--- src/rtl/qam_demap_pkg.sv ---
// Shared constants for the QAM slicer and demapper: Gray codes, bits per symbol
// and the default 16-QAM decision threshold.
package qam_demap_pkg;

    localparam logic [1:0] G_OUTER_POS = 2'b10;
    localparam logic [1:0] G_INNER_POS = 2'b11;
    localparam logic [1:0] G_INNER_NEG = 2'b01;
    localparam logic [1:0] G_OUTER_NEG = 2'b00;

    localparam int BPS_QPSK    = 2;
    localparam int BPS_16      = 4;
    localparam int THR_DEFAULT = 32;

    typedef enum logic {
        MODE_QPSK  = 1'b0,
        MODE_QAM16 = 1'b1
    } mode_e;

endpackage

--- src/rtl/qam_axis_slicer.sv ---
// Combinational hard decision for one signed axis: 2-bit Gray code and sign.
// Zero counts as positive; +THR is an outer point, -THR an inner one.
module qam_axis_slicer
    import qam_demap_pkg::*;
#(
    parameter int IQ_W = 8,
    parameter int THR  = THR_DEFAULT
) (
    input  logic signed [IQ_W-1:0] x,
    output logic [1:0]             gray,
    output logic                   pos
);

    localparam logic signed [IQ_W-1:0] THR_P = IQ_W'(THR);
    localparam logic signed [IQ_W-1:0] THR_N = IQ_W'(-THR);

    // Threshold decision on the signed sample
    always_comb begin
        gray = G_OUTER_NEG;
        pos  = ~x[IQ_W-1];
        if (x >= THR_P) begin
            gray = G_OUTER_POS;
        end else if (!x[IQ_W-1]) begin
            gray = G_INNER_POS;
        end else if (x >= THR_N) begin
            gray = G_INNER_NEG;
        end else begin
            gray = G_OUTER_NEG;
        end
    end

endmodule

--- src/rtl/qam_symbol_slicer.sv ---
// Hard-decision QAM slicer: slice stage, MSB-first bit packer, FIFO write
// stage with drop accounting and saturating symbol/drop counters.
module qam_symbol_slicer
    import qam_demap_pkg::*;
#(
    parameter int IQ_W  = 8,
    parameter int THR   = THR_DEFAULT,
    parameter int OUT_W = 8,
    parameter int CNT_W = 16
) (
    input  logic                   dclk,
    input  logic                   reset,
    input  logic                   enable,
    input  logic                   qam16,
    input  logic                   in_valid,
    input  logic signed [IQ_W-1:0] in_i,
    input  logic signed [IQ_W-1:0] in_q,
    input  logic                   write_enable,
    input  logic                   wfull,
    output logic [OUT_W-1:0]       wdata,
    output logic                   winc,
    output logic                   busy,
    output logic [CNT_W-1:0]       sym_count,
    output logic [CNT_W-1:0]       drop_count
);

    localparam int SPW_16   = OUT_W / BPS_16;
    localparam int SPW_QPSK = OUT_W / BPS_QPSK;
    localparam int IDX_W    = $clog2(SPW_QPSK + 1);

    function automatic logic [CNT_W-1:0] sat_inc(input logic [CNT_W-1:0] v);
        return (&v) ? v : v + CNT_W'(1);
    endfunction

    logic [1:0]       gray_i_s, gray_q_s;
    logic             pos_i_s, pos_q_s;
    logic             accept_s, write_ok_s;
    logic             slice_valid_r;
    logic [3:0]       slice_sym_r;
    mode_e            slice_mode_r, pack_mode_r, mode_n_s;
    logic [IDX_W-1:0] idx_r, idx_n_s, cnt_base_s, cnt_inc_s, spw_s;
    logic [OUT_W-1:0] shift_r, shift_n_s, base_s, shifted_s;
    logic             done_s, word_valid_r;
    logic [OUT_W-1:0] word_r, wdata_r;
    logic             winc_r;
    logic [CNT_W-1:0] sym_cnt_r, drop_cnt_r;

    qam_axis_slicer #(.IQ_W(IQ_W), .THR(THR)) u_slice_i (.x(in_i), .gray(gray_i_s), .pos(pos_i_s));
    qam_axis_slicer #(.IQ_W(IQ_W), .THR(THR)) u_slice_q (.x(in_q), .gray(gray_q_s), .pos(pos_q_s));

    assign accept_s   = in_valid & enable;
    assign write_ok_s = write_enable & ~wfull;

    // Slice stage: register the symbol bits together with the mode they were sliced in
    always_ff @(posedge dclk or posedge reset) begin
        if (reset) begin
            slice_valid_r <= 1'b0;
            slice_sym_r   <= 4'b0000;
            slice_mode_r  <= MODE_QPSK;
        end else begin
            slice_valid_r <= accept_s;
            if (accept_s) begin
                slice_mode_r <= mode_e'(qam16);
                slice_sym_r  <= qam16 ? {gray_i_s, gray_q_s} : {2'b00, pos_i_s, pos_q_s};
            end else begin
                slice_mode_r <= slice_mode_r;
                slice_sym_r  <= slice_sym_r;
            end
        end
    end

    // Packer: a symbol in a different mode than the pending word restarts the word
    always_comb begin
        idx_n_s    = idx_r;
        shift_n_s  = shift_r;
        mode_n_s   = pack_mode_r;
        done_s     = 1'b0;
        base_s     = shift_r;
        cnt_base_s = idx_r;
        shifted_s  = shift_r;
        cnt_inc_s  = idx_r;
        spw_s      = (slice_mode_r == MODE_QAM16) ? IDX_W'(SPW_16) : IDX_W'(SPW_QPSK);
        if (!enable) begin
            idx_n_s = {IDX_W{1'b0}};
        end else if (slice_valid_r) begin
            if ((idx_r == {IDX_W{1'b0}}) || (slice_mode_r != pack_mode_r)) begin
                mode_n_s   = slice_mode_r;
                base_s     = {OUT_W{1'b0}};
                cnt_base_s = {IDX_W{1'b0}};
            end else begin
                base_s     = shift_r;
                cnt_base_s = idx_r;
            end
            shifted_s = (slice_mode_r == MODE_QAM16) ? ((base_s << BPS_16) | OUT_W'(slice_sym_r))
                                                     : ((base_s << BPS_QPSK) | OUT_W'(slice_sym_r[1:0]));
            cnt_inc_s = cnt_base_s + IDX_W'(1);
            if (cnt_inc_s == spw_s) begin
                done_s  = 1'b1;
                idx_n_s = {IDX_W{1'b0}};
            end else begin
                idx_n_s   = cnt_inc_s;
                shift_n_s = shifted_s;
            end
        end else if ((idx_r != {IDX_W{1'b0}}) && (mode_e'(qam16) != pack_mode_r)) begin
            idx_n_s = {IDX_W{1'b0}};
        end else begin
            idx_n_s = idx_r;
        end
    end

    // Pack state and the completed-word register feeding the write stage
    always_ff @(posedge dclk or posedge reset) begin
        if (reset) begin
            idx_r        <= {IDX_W{1'b0}};
            shift_r      <= {OUT_W{1'b0}};
            pack_mode_r  <= MODE_QPSK;
            word_valid_r <= 1'b0;
            word_r       <= {OUT_W{1'b0}};
        end else begin
            idx_r        <= idx_n_s;
            shift_r      <= shift_n_s;
            pack_mode_r  <= mode_n_s;
            word_valid_r <= done_s;
            word_r       <= done_s ? shifted_s : word_r;
        end
    end

    // Write stage: a completed word is written or dropped, never delayed
    always_ff @(posedge dclk or posedge reset) begin
        if (reset) begin
            winc_r     <= 1'b0;
            wdata_r    <= {OUT_W{1'b0}};
            drop_cnt_r <= {CNT_W{1'b0}};
        end else begin
            winc_r <= word_valid_r & write_ok_s;
            if (word_valid_r && write_ok_s) begin
                wdata_r    <= word_r;
                drop_cnt_r <= drop_cnt_r;
            end else if (word_valid_r) begin
                wdata_r    <= wdata_r;
                drop_cnt_r <= sat_inc(drop_cnt_r);
            end else begin
                wdata_r    <= wdata_r;
                drop_cnt_r <= drop_cnt_r;
            end
        end
    end

    // Accepted-symbol counter
    always_ff @(posedge dclk or posedge reset) begin
        if (reset) begin
            sym_cnt_r <= {CNT_W{1'b0}};
        end else begin
            sym_cnt_r <= accept_s ? sat_inc(sym_cnt_r) : sym_cnt_r;
        end
    end

    assign wdata      = wdata_r;
    assign winc       = winc_r;
    assign sym_count  = sym_cnt_r;
    assign drop_count = drop_cnt_r;
    assign busy       = slice_valid_r | (idx_r != {IDX_W{1'b0}});

endmodule
--- config.mk ---
export PLATFORM = asap7
export DESIGN_NAME = qam_symbol_slicer
export DESIGN_NICKNAME = d
export VERILOG_FILES = /design/src/rtl/qam_demap_pkg.sv /design/src/rtl/qam_axis_slicer.sv /design/src/rtl/qam_symbol_slicer.sv
export SDC_FILE = /design/constraint.sdc
export NUM_CORES = 1
export LEC_CHECK = 0
export BUFFER_PORTS_ARGS = -buffer_cell BUFx4_ASAP7_75t_R
export CORE_MARGIN = 1
export CORE_UTILIZATION = 35
export CORNER = WC
export DETAILED_ROUTE_END_ITERATION = 8
export GPL_TIMING_DRIVEN = 0
export RECOVER_POWER = 50
export SETUP_SLACK_MARGIN = 20.0
export SLEW_MARGIN = 25
export SYNTH_ARGS = -nofsm -noshare
export SYNTH_HDL_FRONTEND = slang
export SYNTH_SLANG_ARGS = --single-unit
--- constraint.sdc ---
# times in ps, capacitances in fF
create_clock -name dclk -period 532 [get_ports dclk]
set_clock_uncertainty 10 [all_clocks]
set_input_delay 79.8 -clock dclk [delete_from_list [all_inputs] [get_ports dclk]]
set_output_delay 79.8 -clock dclk [all_outputs]
set_load 0.5 [all_outputs]
# Word-level counts from Yosys, hierarchy flattened
# Cells that the tools add are included.
[word_totals] latch_bits=0 output_inout_bits=42 romBits=0 mem_count=0 inputBits=23 ramBits=0 register_bits=68
[classes] n_addsub=3 order_cmp=4 mux=24 reduce_logical=11 bitwise_logic=13 eq_ne=4 mul=0 div_mod_pow=0 shift=0
[op_table] cell="adder 16 x 1 -> 16 bit, second input constant" n=2
[op_table] cell="AND reduction 16 bit" n=2
[op_table] cell="2-to-1 mux 3 bit" n=8
[op_table] cell="2-to-1 mux 8 bit" n=3
[op_table] cell="2-to-1 mux 6 bit" n=3
[op_table] cell="greater-or-equal comparator 8 x 6 -> 1 bit, second input constant" n=2
[op_table] cell="greater-or-equal comparator 8 x 7 -> 1 bit, second input constant" n=2
[op_table] cell="AND reduction 3 bit" n=3
[op_table] cell="2-to-1 mux 2 bit" n=4
[op_table] cell="OR 8 x 2 -> 8 bit" n=1
[op_table] cell="OR 8 x 4 -> 8 bit" n=1
[op_table] cell="inverter 1 bit" n=7
[op_table] cell="2-to-1 mux 1 bit" n=5
[op_table] cell="2-to-1 mux 4 bit" n=1
[op_table] cell="adder 3 x 1 -> 3 bit, second input constant" n=1
[op_table] cell="AND 1 bit" n=3
[op_table] cell="equality test 3 bit" n=1
[op_table] cell="zero test 3 bit" n=1
[op_table] cell="!= test 3 x 1 -> 1 bit, second input constant" n=1
[op_table] cell="nonzero test 3 bit" n=1
[op_table] cell="logical AND 1 bit" n=2
[op_table] cell="!= test 1 bit" n=2
[op_table] cell="AND reduction 2 bit" n=1
[op_table] cell="logical OR 1 bit" n=1
[op_table] cell="OR 1 bit" n=1

# Logic depth before layout (Yosys ltp)
# Gate-level depths: netlist of run 1.
[logic_depth] word_depth=10 ltp_mapped=7 depth_no_buf=5

# Hierarchy
# A second synthesis of run 1 with hierarchy kept.
[hier_totals] hier_cells=324 area_unflattened_um2=48.478
[by_module_without_submodules] module="qam_symbol_slicer" area_each_um2=47.662 instances=1 seq_area_each_um2=25.019 cells_per_inst=314
[by_module_without_submodules] module="qam_axis_slicer" area_each_um2=0.408 instances=2 seq_area_each_um2=0.000 cells_per_inst=5

# Least setup slack after synthesis of run 1
# No wires, ideal clock.
[synth_timing] path_kind="reg-to-reg" start="reg drop_cnt_r[1] (netlist: drop_count[1])" end="reg drop_cnt_r[7] (netlist: drop_count[7])" t_required_ps=484.6 slack_ps=58.7 path_buffers=1 arrival_time_ps=426.0 period_less_slack_ps=473.3 stages_incl_launch_ff=7 setup_ps=37.4 path_cell_list="DFFASRHQNx1 OR4x2 OR4x2 OAI21x1 BUFx6f OR3x2 XNOR2x1"
[synth_via] elab_chain_len=3 elab_cells_between_ends=4 classes_between="add/sub (1); bitwise (1); reduce/logical (2)"
[synth_lines] item="from (decl)" line_no="qam_symbol_slicer.sv:46" text="logic [CNT_W-1:0] sym_cnt_r, drop_cnt_r;"
[synth_lines] item="from (signal assigned)" line_no="qam_symbol_slicer.sv:133" text="drop_cnt_r <= {CNT_W{1'b0}};"
[synth_lines] item="from (signal assigned)" line_no="qam_symbol_slicer.sv:138" text="drop_cnt_r <= drop_cnt_r;"
[synth_lines] item="from (signal assigned)" line_no="qam_symbol_slicer.sv:141" text="drop_cnt_r <= sat_inc(drop_cnt_r);"
[synth_lines] item="branches (longest 3 deep; another with adder 16 x 1 -> 16 bit)"
# Parallel ways; which one is timed is not known.
# A chain may end at the register's enable or synchronous reset.

# Worst setup path in the final report of run 1
[layout_timing] start="reg drop_cnt_r[0] (netlist: drop_count[0])" end="reg drop_cnt_r[13] (netlist: drop_count[13])"
# The elaborated chain is that of the path after synthesis.

==> impl_metrics.json, run 1 <==
{
  "outcome": "finished, final reports clean",
  "area_growth_pct": 26.9,
  "synth_seq_area_share_pct": 51.8,
  "cts_resized": 0,
  "die_area_sq_um": 189,
  "root_buffer": "BUFx4",
  "finalWirelength_um": 830,
  "tns_ps": 0,
  "final-setup-viol-count": 0,
  "hp-class": "input port to register",
  "synth_top_cells_by_area": "DFFASRHQNx1, INVx1, XNOR2x2",
  "htree_levels": 3,
  "io_pins": 65,
  "synth.distinct_cells": 27,
  "numCtsBuffers": 9,
  "vias_per_cell": 5.84,
  "critPathKind": "register to register",
  "cap_violations": 0,
  "async_reset_ff_share_pct": 100,
  "period_share_pct": 91.7,
  "holdWs_ps": 34.1,
  "drt-wirelength-per-cell_um": 1.50,
  "drcViolationCount": 0,
  "multiInputGateArea_sq_um": 19.6,
  "crit_path_frequent_cell": "OR4x2",
  "die_h_um": 13.7,
  "start_util_pct": 35.5,
  "crit_family": "simple AND/OR/NAND/NOR gates",
  "slew_headroom_pct": 40.5,
  "synth_top_cell_by_area": "DFFASRHQNx1",
  "setup.worst_path.end_class": "register",
  "post_route_cells_drive_above_1_share_pct": 34.0,
  "total_leakage_power_nw": 647,
  "drt_iter0_markers": 50,
  "critPathRequiredTime_ps": 582,
  "cp_slowest_stage_delay_ps": 105,
  "grt_usage_pct": 5.83,
  "crit_path_top_delay_cell": "DFFASRHQNx1",
  "cts_tree": "done",
  "finalMaxSlewViolations": 0,
  "clk_latency_ps": 91,
  "path_buf_inv": 1,
  "num_antenna_cells": 0,
  "worstPathCellList": "OR4x2, OR4x2, OAI21x1, BUFx6f, OR3x2, XNOR2x1",
  "coreArea_sq_um": 136,
  "peakVddDrop_mv": 1.71,
  "finalHoldViolCount": 0,
  "mostFrequentLayoutCells": "DFFASRHQNx1, TIEHIx1, INVx1, BUFx4, NAND2x1",
  "ys_seq_elements": 66,
  "netlist_area_sq_um": 48.3,
  "rsz0062_at_grt": "no",
  "via_count": 3229,
  "cts_buffer_depth": 2,
  "fmaxAchievable_mhz": 2050,
  "globalplace.congestion": 0.551,
  "yosys_warnings": 1,
  "worstPathMaxFanout": 10,
  "die_w_um": 13.7,
  "ys.flop_type": "DFFASRHQNx1",
  "period_needed_ps": 488,
  "portBuffers": 53,
  "seq_area_sq_um": 25.0,
  "hpwl_um": 636,
  "cts.clk_slew.worst_paths_ps": 33,
  "grt_pass1_vias": 3116,
  "synthCells": 326,
  "worst_ep_arrival_time_ps": 538,
  "grt_max_degree": 29,
  "synth.avg_cell_area_sq_um": 0.148,
  "power_per_cell_area_nw_per_um2": 4710,
  "tightest_slew_ps": 190,
  "start_kind": "register",
  "num-fill-cells": 726,
  "grt_pass1_wl_um": 1440,
  "drtAntennaViolNets": 0,
  "overflow": 0,
  "nNetsFinal": 485,
  "rows": 43,
  "cts_sinks": 66,
  "synth_top_area_share_pct": 51.8,
  "worst-r2r-setup-slack_ps": 44,
  "drt_pass1_iterations": 3
}
## path summary, 6_finish.rpt
path	cells after the start	to	start
worst max register to register	6	drop_count[13]	drop_count[0]
worst max-delay path	6	drop_count[13]	drop_count[0]
min in group asynchronous	3	sym_count[5]	reset
worst min register to register	1	word_r[7]	word_r[7]
worst min-delay path	3	slice_sym_r[0]	in_q[7]
max in group asynchronous	5	drop_count[14]	reset
## final cells by class
type                    count  area share [%]
multi-input cells         185            32.0
well taps                  86            4.09
tie cells                  66            4.71
plain buffers              12            1.55
repair buffers             60            9.66
inverters                  62            4.42
flip-flops and latches     66            40.8
clock buffers              13            2.35
clock inverters             3           0.428
## through the flow
stage	cells	power [mW]	instance area [sq um]	util, %	worst slack, ps
2_1_floorplan	391	0.183	51.2	-	58.7
3_3_place_gp	530	0.208	59.1	43.4	7.37
3_5_place_dp	532	0.210	59.8	43.9	27.9
4_1_cts	549	0.291	61.5	45.2	22.8
5_1_grt	553	0.301	61.3	45.1	30.4
6_report	553	0.289	61.3	45.1	44.2
## kinds of logic (layout without fill, tap and decap cells)
group	count (synthesis)	after routing	synth area share, %
and+or+nand+nor	99	99	19.1
buffers and inverters	74	150	7.57
DFF	66	66	51.8
AOI/OAI and AO/OA	65	65	14.4
xor gates and xnor gates	21	21	7.09
other	1	66	0.0905
## repair_timing
item,4_1_cts,5_1_grt
setup buffers,0,4
setup endpoints to repair,0,8
hold buffers,1,0
hold endpoints to repair,12,0
## where the power goes
group | internal (mW) | switching, mW
Sequential | 0.115 | 0.0149
Clock | 0.0400 | 0.0413
Combinational | 0.0455 | 0.0315
## state kept, by name, indices dropped and copies added (netlist names)
name	cells
drop_count	16
idx_r	3
pack_mode_r	1
shift_r	6
slice_mode_r	1
slice_sym_r	4
slice_valid_r	1
sym_count	16
wdata	8
winc	1
word_r	8
word_valid_r	1
## worst register-to-register path: stages (launching register included)
cell	delay, ps
DFFASRHQNx1	105
OR4x2	86
OR4x2	91
OAI21x1	50
BUFx6f	48
OR3x2	34
XNOR2x1	32
## routing by layer
metal  track usage, %  up-vias  wire, um
M7                  0        -         0
M6                  0        0         0
M5               2.78        0        32
M4               2.54       34        65
M3               10.4      135       384
M2               13.2     1802       348
M1                  -     1258         -
## cells in the mapped netlist (all sizes together), types with 7 or more instances
library cell	n
BUF	12
AND2	12
AOI21	10
AND3	12
AO21	15
OA21	21
OA211	7
XNOR2	19
OAI21	11
DFFASRHQN	66
NAND2	23
INV	62
OR3	20
OR4	16
No activity file was read; power rests on OpenSTA's default activity.
==> run 2, diff against run 1 <==
--- a/config.mk
+++ b/config.mk
@@ -7,10 +7,11 @@
 export LEC_CHECK = 0
 export BUFFER_PORTS_ARGS = -buffer_cell BUFx4_ASAP7_75t_R
 export CORE_MARGIN = 1
-export CORE_UTILIZATION = 35
+export CORE_UTILIZATION = 32
 export CORNER = WC
 export DETAILED_ROUTE_END_ITERATION = 8
 export GPL_TIMING_DRIVEN = 0
+export PLACE_DENSITY = 0.48
 export RECOVER_POWER = 50
 export SETUP_SLACK_MARGIN = 20.0
 export SLEW_MARGIN = 25
==> run 2 against run 1 <==
  * Final area grew 0.64%
  * Maximum frequency shrank 0.10%
  * Worst setup slack lost 0.49 ps
  * Combinational power is essentially flat
  * Sequential share of layout area shrank 0.26 points
  * Via count shrank 2.9%
  * Total power grew 1.4%
  * Sequential power is essentially flat
  * Wire length grew 1.7%
  * Global-route usage shrank 0.49 points
  * Non-clock buffer count grew 2
  * Flip-flop and latch count is the same
  * Largest power group unchanged
==> impl_metrics.json, run 2 (same netlist as run 1, synthesis figures left out) <==
{
  "cts_buffer_depth": 2,
  "slew_headroom_pct": 44.9,
  "num-fill-cells": 785,
  "total_leakage_power_nw": 653,
  "finalWirelength_um": 844,
  "drt-wirelength-per-cell_um": 1.51,
  "final-setup-viol-count": 0,
  "worst-r2r-setup-slack_ps": 44,
  "numCtsBuffers": 9,
  "period_share_pct": 91.8,
  "coreArea_sq_um": 149,
  "cts_tree": "done",
  "hpwl_um": 656,
  "area_growth_pct": 27.7,
  "use_m4_pct": 2.31,
  "root_buffer": "BUFx4",
  "portBuffers": 53,
  "rsz0062_at_grt": "no",
  "p_total_mw": 0.293,
  "drt_iter0_markers": 44,
  "top_usage_layer": "M2",
  "finalMaxSlewViolations": 0,
  "io_pins": 65,
  "vias_per_cell": 5.61,
  "preCtsSetupSlack_ps": 24.3,
  "htree_levels": 3,
  "worstPathMaxFanout": 10,
  "cts.clk_slew.worst_paths_ps": 32,
  "num_antenna_cells": 0,
  "grt_util_m3_pct": 9.58,
  "period_needed_ps": 488,
  "rows": 45,
  "drtAntennaViolNets": 0,
  "drcViolationCount": 0,
  "critPathKind": "register to register",
  "critPathRequiredTime_ps": 580,
  "mostFrequentLayoutCells": "DFFASRHQNx1, TIEHIx1, INVx1, BUFx4, NAND2x1",
  "drt_pass1_iterations": 4,
  "tns_ps": 0,
  "power_per_cell_area_nw_per_um2": 4750,
  "grt_usage_pct": 5.34,
  "tightest_slew_ps": 176,
  "cts_sinks": 66,
  "fmaxAchievable_mhz": 2050,
  "outcome": "finished, final reports clean",
  "start_kind": "register",
  "clk_latency_ps": 90,
  "via_count": 3136,
  "post_route_cells_drive_above_1_share_pct": 34.3,
  "hp-class": "input port to register",
  "worst_ep_arrival_time_ps": 537,
  "nNetsFinal": 487,
  "globalplace.congestion": 0.536,
  "die_area_sq_um": 204,
  "grt_pass1_wl_um": 1400,
  "final.setup.worst_slack_ps": 43.7,
  "grt_max_degree": 24,
  "die_w_um": 14.3,
  "start_util_pct": 32.4,
  "finalHoldViolCount": 0,
  "die_h_um": 14.3,
  "grt_util_m2_pct": 12.0,
  "cap_violations": 0,
  "overflow": 0,
  "grt_pass1_vias": 2996,
  "peakVddDrop_mv": 1.04,
  "setup.worst_path.end_class": "register"
}
-- run 2: cell types whose count changed in the layout (fill, tap and decap cells not counted) --
| cell | change |
|---|---|
| BUFx10 | -1 |
| BUFx2 | +2 |
| BUFx8 | +3 |
| INVx4 | -1 |
| INVx5 | -1 |
-- run 2: final cells by class --
cell class | count | area, sq um | share of cell area [%]
plain buffers | 12 | 0.948 | 1.54
clock buffers | 15 | 1.76 | 2.86
clock inverters | 1 | 0.0729 | 0.118
inverters | 62 | 2.71 | 4.40
multi-input cells | 185 | 19.6 | 31.8
flip-flops and latches | 66 | 25.0 | 40.6
well taps | 90 | 2.62 | 4.25
tie cells | 66 | 2.89 | 4.68
repair buffers | 62 | 6.07 | 9.83
-- run 2: stage by stage --
stage | util (%) | hold WS [ps] | instance area, sq um | cells
floorplan | - | 72.4 | 51.2 | 391
global placement | 39.7 | 75.6 | 59.2 | 534
detailed placement | 40.2 | 76.4 | 59.9 | 537
CTS | 41.6 | 20.8 | 61.9 | 555
global route | 41.4 | 30.1 | 61.7 | 559
finish | 41.4 | 35.9 | 61.7 | 559
-- run 2: per-layer routing --
metal / vias to the layer above / wire [um]
M7: - / 0
M5: 0 / 30
M3: 121 / 387
M6: 0 / 0
M4: 32 / 67
M2: 1723 / 358
M1: 1260 / -
-- run 2: what timing repair did --
item	in CTS	in global routing
gates resized for setup	0	0
setup buffers	1	4
setup endpoints to repair	1	8
hold endpoints to repair	11	0
hold buffers	1	0
-- run 2: where the power goes --
group	switching [mW]	internal, mW
clock	0.0383	0.0468
sequential	0.0149	0.115
combinational	0.0316	0.0456
-- run 2: worst paths after layout --
| path | start | to | depth (start not counted) |
|---|---|---|---|
| worst max-delay path | drop_count[0] | drop_count[5] | 6 |
| worst min-delay path | in_q[7] | slice_sym_r[0] | 3 |
| worst max register to register | drop_count[0] | drop_count[5] | 6 |
| worst min register to register | word_r[7] | word_r[7] | 1 |
| max in group asynchronous | reset | word_r[0] | 5 |
| min in group asynchronous | reset | drop_count[7] | 3 |
-- run 2: worst max-delay path: stages, from the launching register on --
cell and delay [ps]:
DFFASRHQNx1 102, OR4x2 86, OR4x2 90, OAI21x1 51
BUFx6f 49, OR3x2 34, XNOR2x1 32
==> run 3, diff against run 2 <==
--- a/config.mk
+++ b/config.mk
@@ -11,7 +11,7 @@
 export CORNER = WC
 export DETAILED_ROUTE_END_ITERATION = 8
 export GPL_TIMING_DRIVEN = 0
-export PLACE_DENSITY = 0.48
+export PLACE_DENSITY = 0.5
 export RECOVER_POWER = 50
 export SETUP_SLACK_MARGIN = 20.0
 export SLEW_MARGIN = 25
==> constraint.sdc (replaced) <==
# times in ps, capacitances in fF
create_clock -name dclk -period 410 [get_ports dclk]
set_clock_uncertainty 10 [all_clocks]
set_input_delay 61.5 -clock dclk [delete_from_list [all_inputs] [get_ports dclk]]
set_output_delay 61.5 -clock dclk [all_outputs]
set_load 0.5 [all_outputs]
==> run 3 against run 2 <==
  * The flow now finishes with violations (negative setup slack)
  * Sequential share of layout area fell by 2.6 points
  * Critical path depth fell by 1
  * Cell count rose by 7.5%
  * Utilization rose by 2.9 points
  * Wire length rose by 7.1%
  * Final area rose by 6.9%
  * Register-to-register slack got worse by 69 ps
  * Die area did not move
  * Largest power group unchanged
==> impl_metrics.json, run 3 (same netlist as run 1, synthesis figures left out) <==
{
  "vias_per_cell": 5.61,
  "clkPwrFrac_pct": 28.0,
  "p_sw_mw": 0.117,
  "drtAntennaViolNets": 0,
  "pwr-share-seq_pct": 41.9,
  "grt_usage_pct": 5.73,
  "overflow": 0,
  "start_util_pct": 32.4,
  "start_kind": "register",
  "crit_family": "simple AND/OR/NAND/NOR gates",
  "grt_pass1_wl_um": 1520,
  "rows": 45,
  "violations": "negative setup slack",
  "num_antenna_cells": 0,
  "power.internal_mw": 0.274,
  "worstPathCellList": "OR4x2, OR4x2, OR3x1, OR3x2, XNOR2x1",
  "crit_path_top_delay_cell": "DFFASRHQNx1",
  "drt-wirelength-per-cell_um": 1.50,
  "area_growth_pct": 36.5,
  "preCtsSetupSlack_ps": -88.4,
  "nNetsFinal": 530,
  "cts.clk_slew.worst_paths_ps": 32,
  "switching_share_pct": 29.9,
  "tightest_slew_ps": 193,
  "setup.worst_path.end_class": "register",
  "wl_m3_um": 425,
  "drt_pass1_iterations": 2,
  "critPathRequiredTime_ps": 461,
  "cts_tree": "done",
  "outcome": "finished with violations",
  "finalMaxSlewViolations": 0,
  "mostFrequentLayoutCells": "DFFASRHQNx1, TIEHIx1, INVx1, BUFx4, BUFx2",
  "post_route_cells_drive_above_1_share_pct": 41.1,
  "cts_sinks": 66,
  "globalplace.congestion": 0.528,
  "cp_slowest_stage_delay_ps": 97,
  "peakVddDrop_mv": 1.39,
  "drt_iter0_markers": 68,
  "crit_path_frequent_cell": "OR4x2",
  "die_w_um": 14.3,
  "io_pins": 65,
  "finalWirelength_um": 904,
  "worstPathMaxFanout": 4,
  "die_area_sq_um": 204,
  "cap_violations": 0,
  "final-setup-viol-count": 19,
  "total_leakage_power_nw": 753,
  "p_total_mw": 0.392,
  "p_comb_share_pct": 30.1,
  "coreArea_sq_um": 149,
  "fmaxAchievable_mhz": 2290,
  "slew_headroom_pct": 39.7,
  "finalHoldViolCount": 0,
  "die_h_um": 14.3,
  "wl_m4_um": 70,
  "power_per_cell_area_nw_per_um2": 5950,
  "root_buffer": "BUFx4",
  "rsz0062_at_grt": "yes",
  "path_buf_inv": 0,
  "critPathKind": "register to register",
  "final_util_pct": 44.3,
  "hpwl_um": 652,
  "hp-class": "input port to register",
  "clk_latency_ps": 91,
  "htree_levels": 3,
  "period_share_pct": 106,
  "m2_length_um": 377,
  "drcViolationCount": 0,
  "final.setup.worst_slack_ps": -25.8,
  "via_count": 3374,
  "numCtsBuffers": 9,
  "worst_ep_arrival_time_ps": 487,
  "period_needed_ps": 436,
  "cts_buffer_depth": 2,
  "grt_max_degree": 31,
  "portBuffers": 53,
  "grt_pass1_vias": 3198
}
[run 3: cell count changes in the layout (fill, tap and decap cells not counted), sizes merged]
cell / previous run / this run
BUF: 89 / 129
INV: 63 / 65
[run 3: worst reg2reg max path: stages (launching register included)]
cell         delay, ps
DFFASRHQNx1         97
OR4x2               78
OR4x2               83
OR3x1               57
OR3x2               62
XNOR2x1             19
[run 3: area by class of cell]
cell class / count / area (sq um)
tie: 66 / 2.89
multi-input combinational: 185 / 20.0
timing repair buffer: 105 / 9.58
tap: 90 / 2.62
sequential: 66 / 25.0
fill: 818 / 83.0
clock buffer: 12 / 1.50
inverter: 62 / 2.74
buffer: 12 / 1.33
clock inverter: 3 / 0.248
[run 3: metal layers]
| layer | track usage [%] | part of all wire, % | up-vias |
|---|---|---|---|
| M5 | 2.59 | 3.2 | 0 |
| M3 | 10.1 | 47 | 136 |
| M2 | 13.3 | 42 | 1856 |
| M1 | - | - | 1344 |
| M7 | 0 | 0 | - |
| M6 | 0 | 0 | 0 |
| M4 | 2.45 | 7.7 | 38 |
[run 3: metrics by stage]
step / instances / area (sq um) / hold WS [ps] / setup TNS (ps)
after global placement: 534 / 59.2 / 75.5 / -8111
after CTS: 591 / 65.1 / 2.77 / -403
after global routing: 601 / 65.9 / 7.21 / -617
after detailed placement: 536 / 59.9 / 76.1 / -1380
after floorplan: 391 / 51.2 / 71.1 / -706
final: 601 / 65.9 / 14.7 / -360
[run 3: final timing paths]
kind | to | slack [ps] | start | cells past startpoint
min in group asynchronous | sym_count[2] | 69 | reset | 4
min reg2reg | word_r[6] | 74 | word_r[6] | 1
max reg2reg | drop_count[13] | -26 | drop_count[2] | 5
max in group asynchronous | word_r[6] | 35 | reset | 6
min | slice_sym_r[0] | 15 | in_q[7] | 3
max | drop_count[13] | -26 | drop_count[2] | 5
[run 3: repair_timing]
action                                 4_1_cts  5_1_grt
gates resized for setup                     16       16
setup buffers                               39        8
endpoints found under the hold margin       13        4
cloned                                       0        1
pin swaps                                   15       11
hold buffers                                 1        1
setup endpoints to repair                   47       44
[run 3: power groups by stage]
stage	clock network [mW]	registers (mW)	logic [mW]
2_1_floorplan	0	0.170	0.0669
3_3_place_gp	0	0.174	0.0969
3_5_place_dp	0	0.173	0.0990
4_1_cts	0.112	0.165	0.116
5_1_grt	0.118	0.166	0.125
6_report	0.110	0.164	0.118
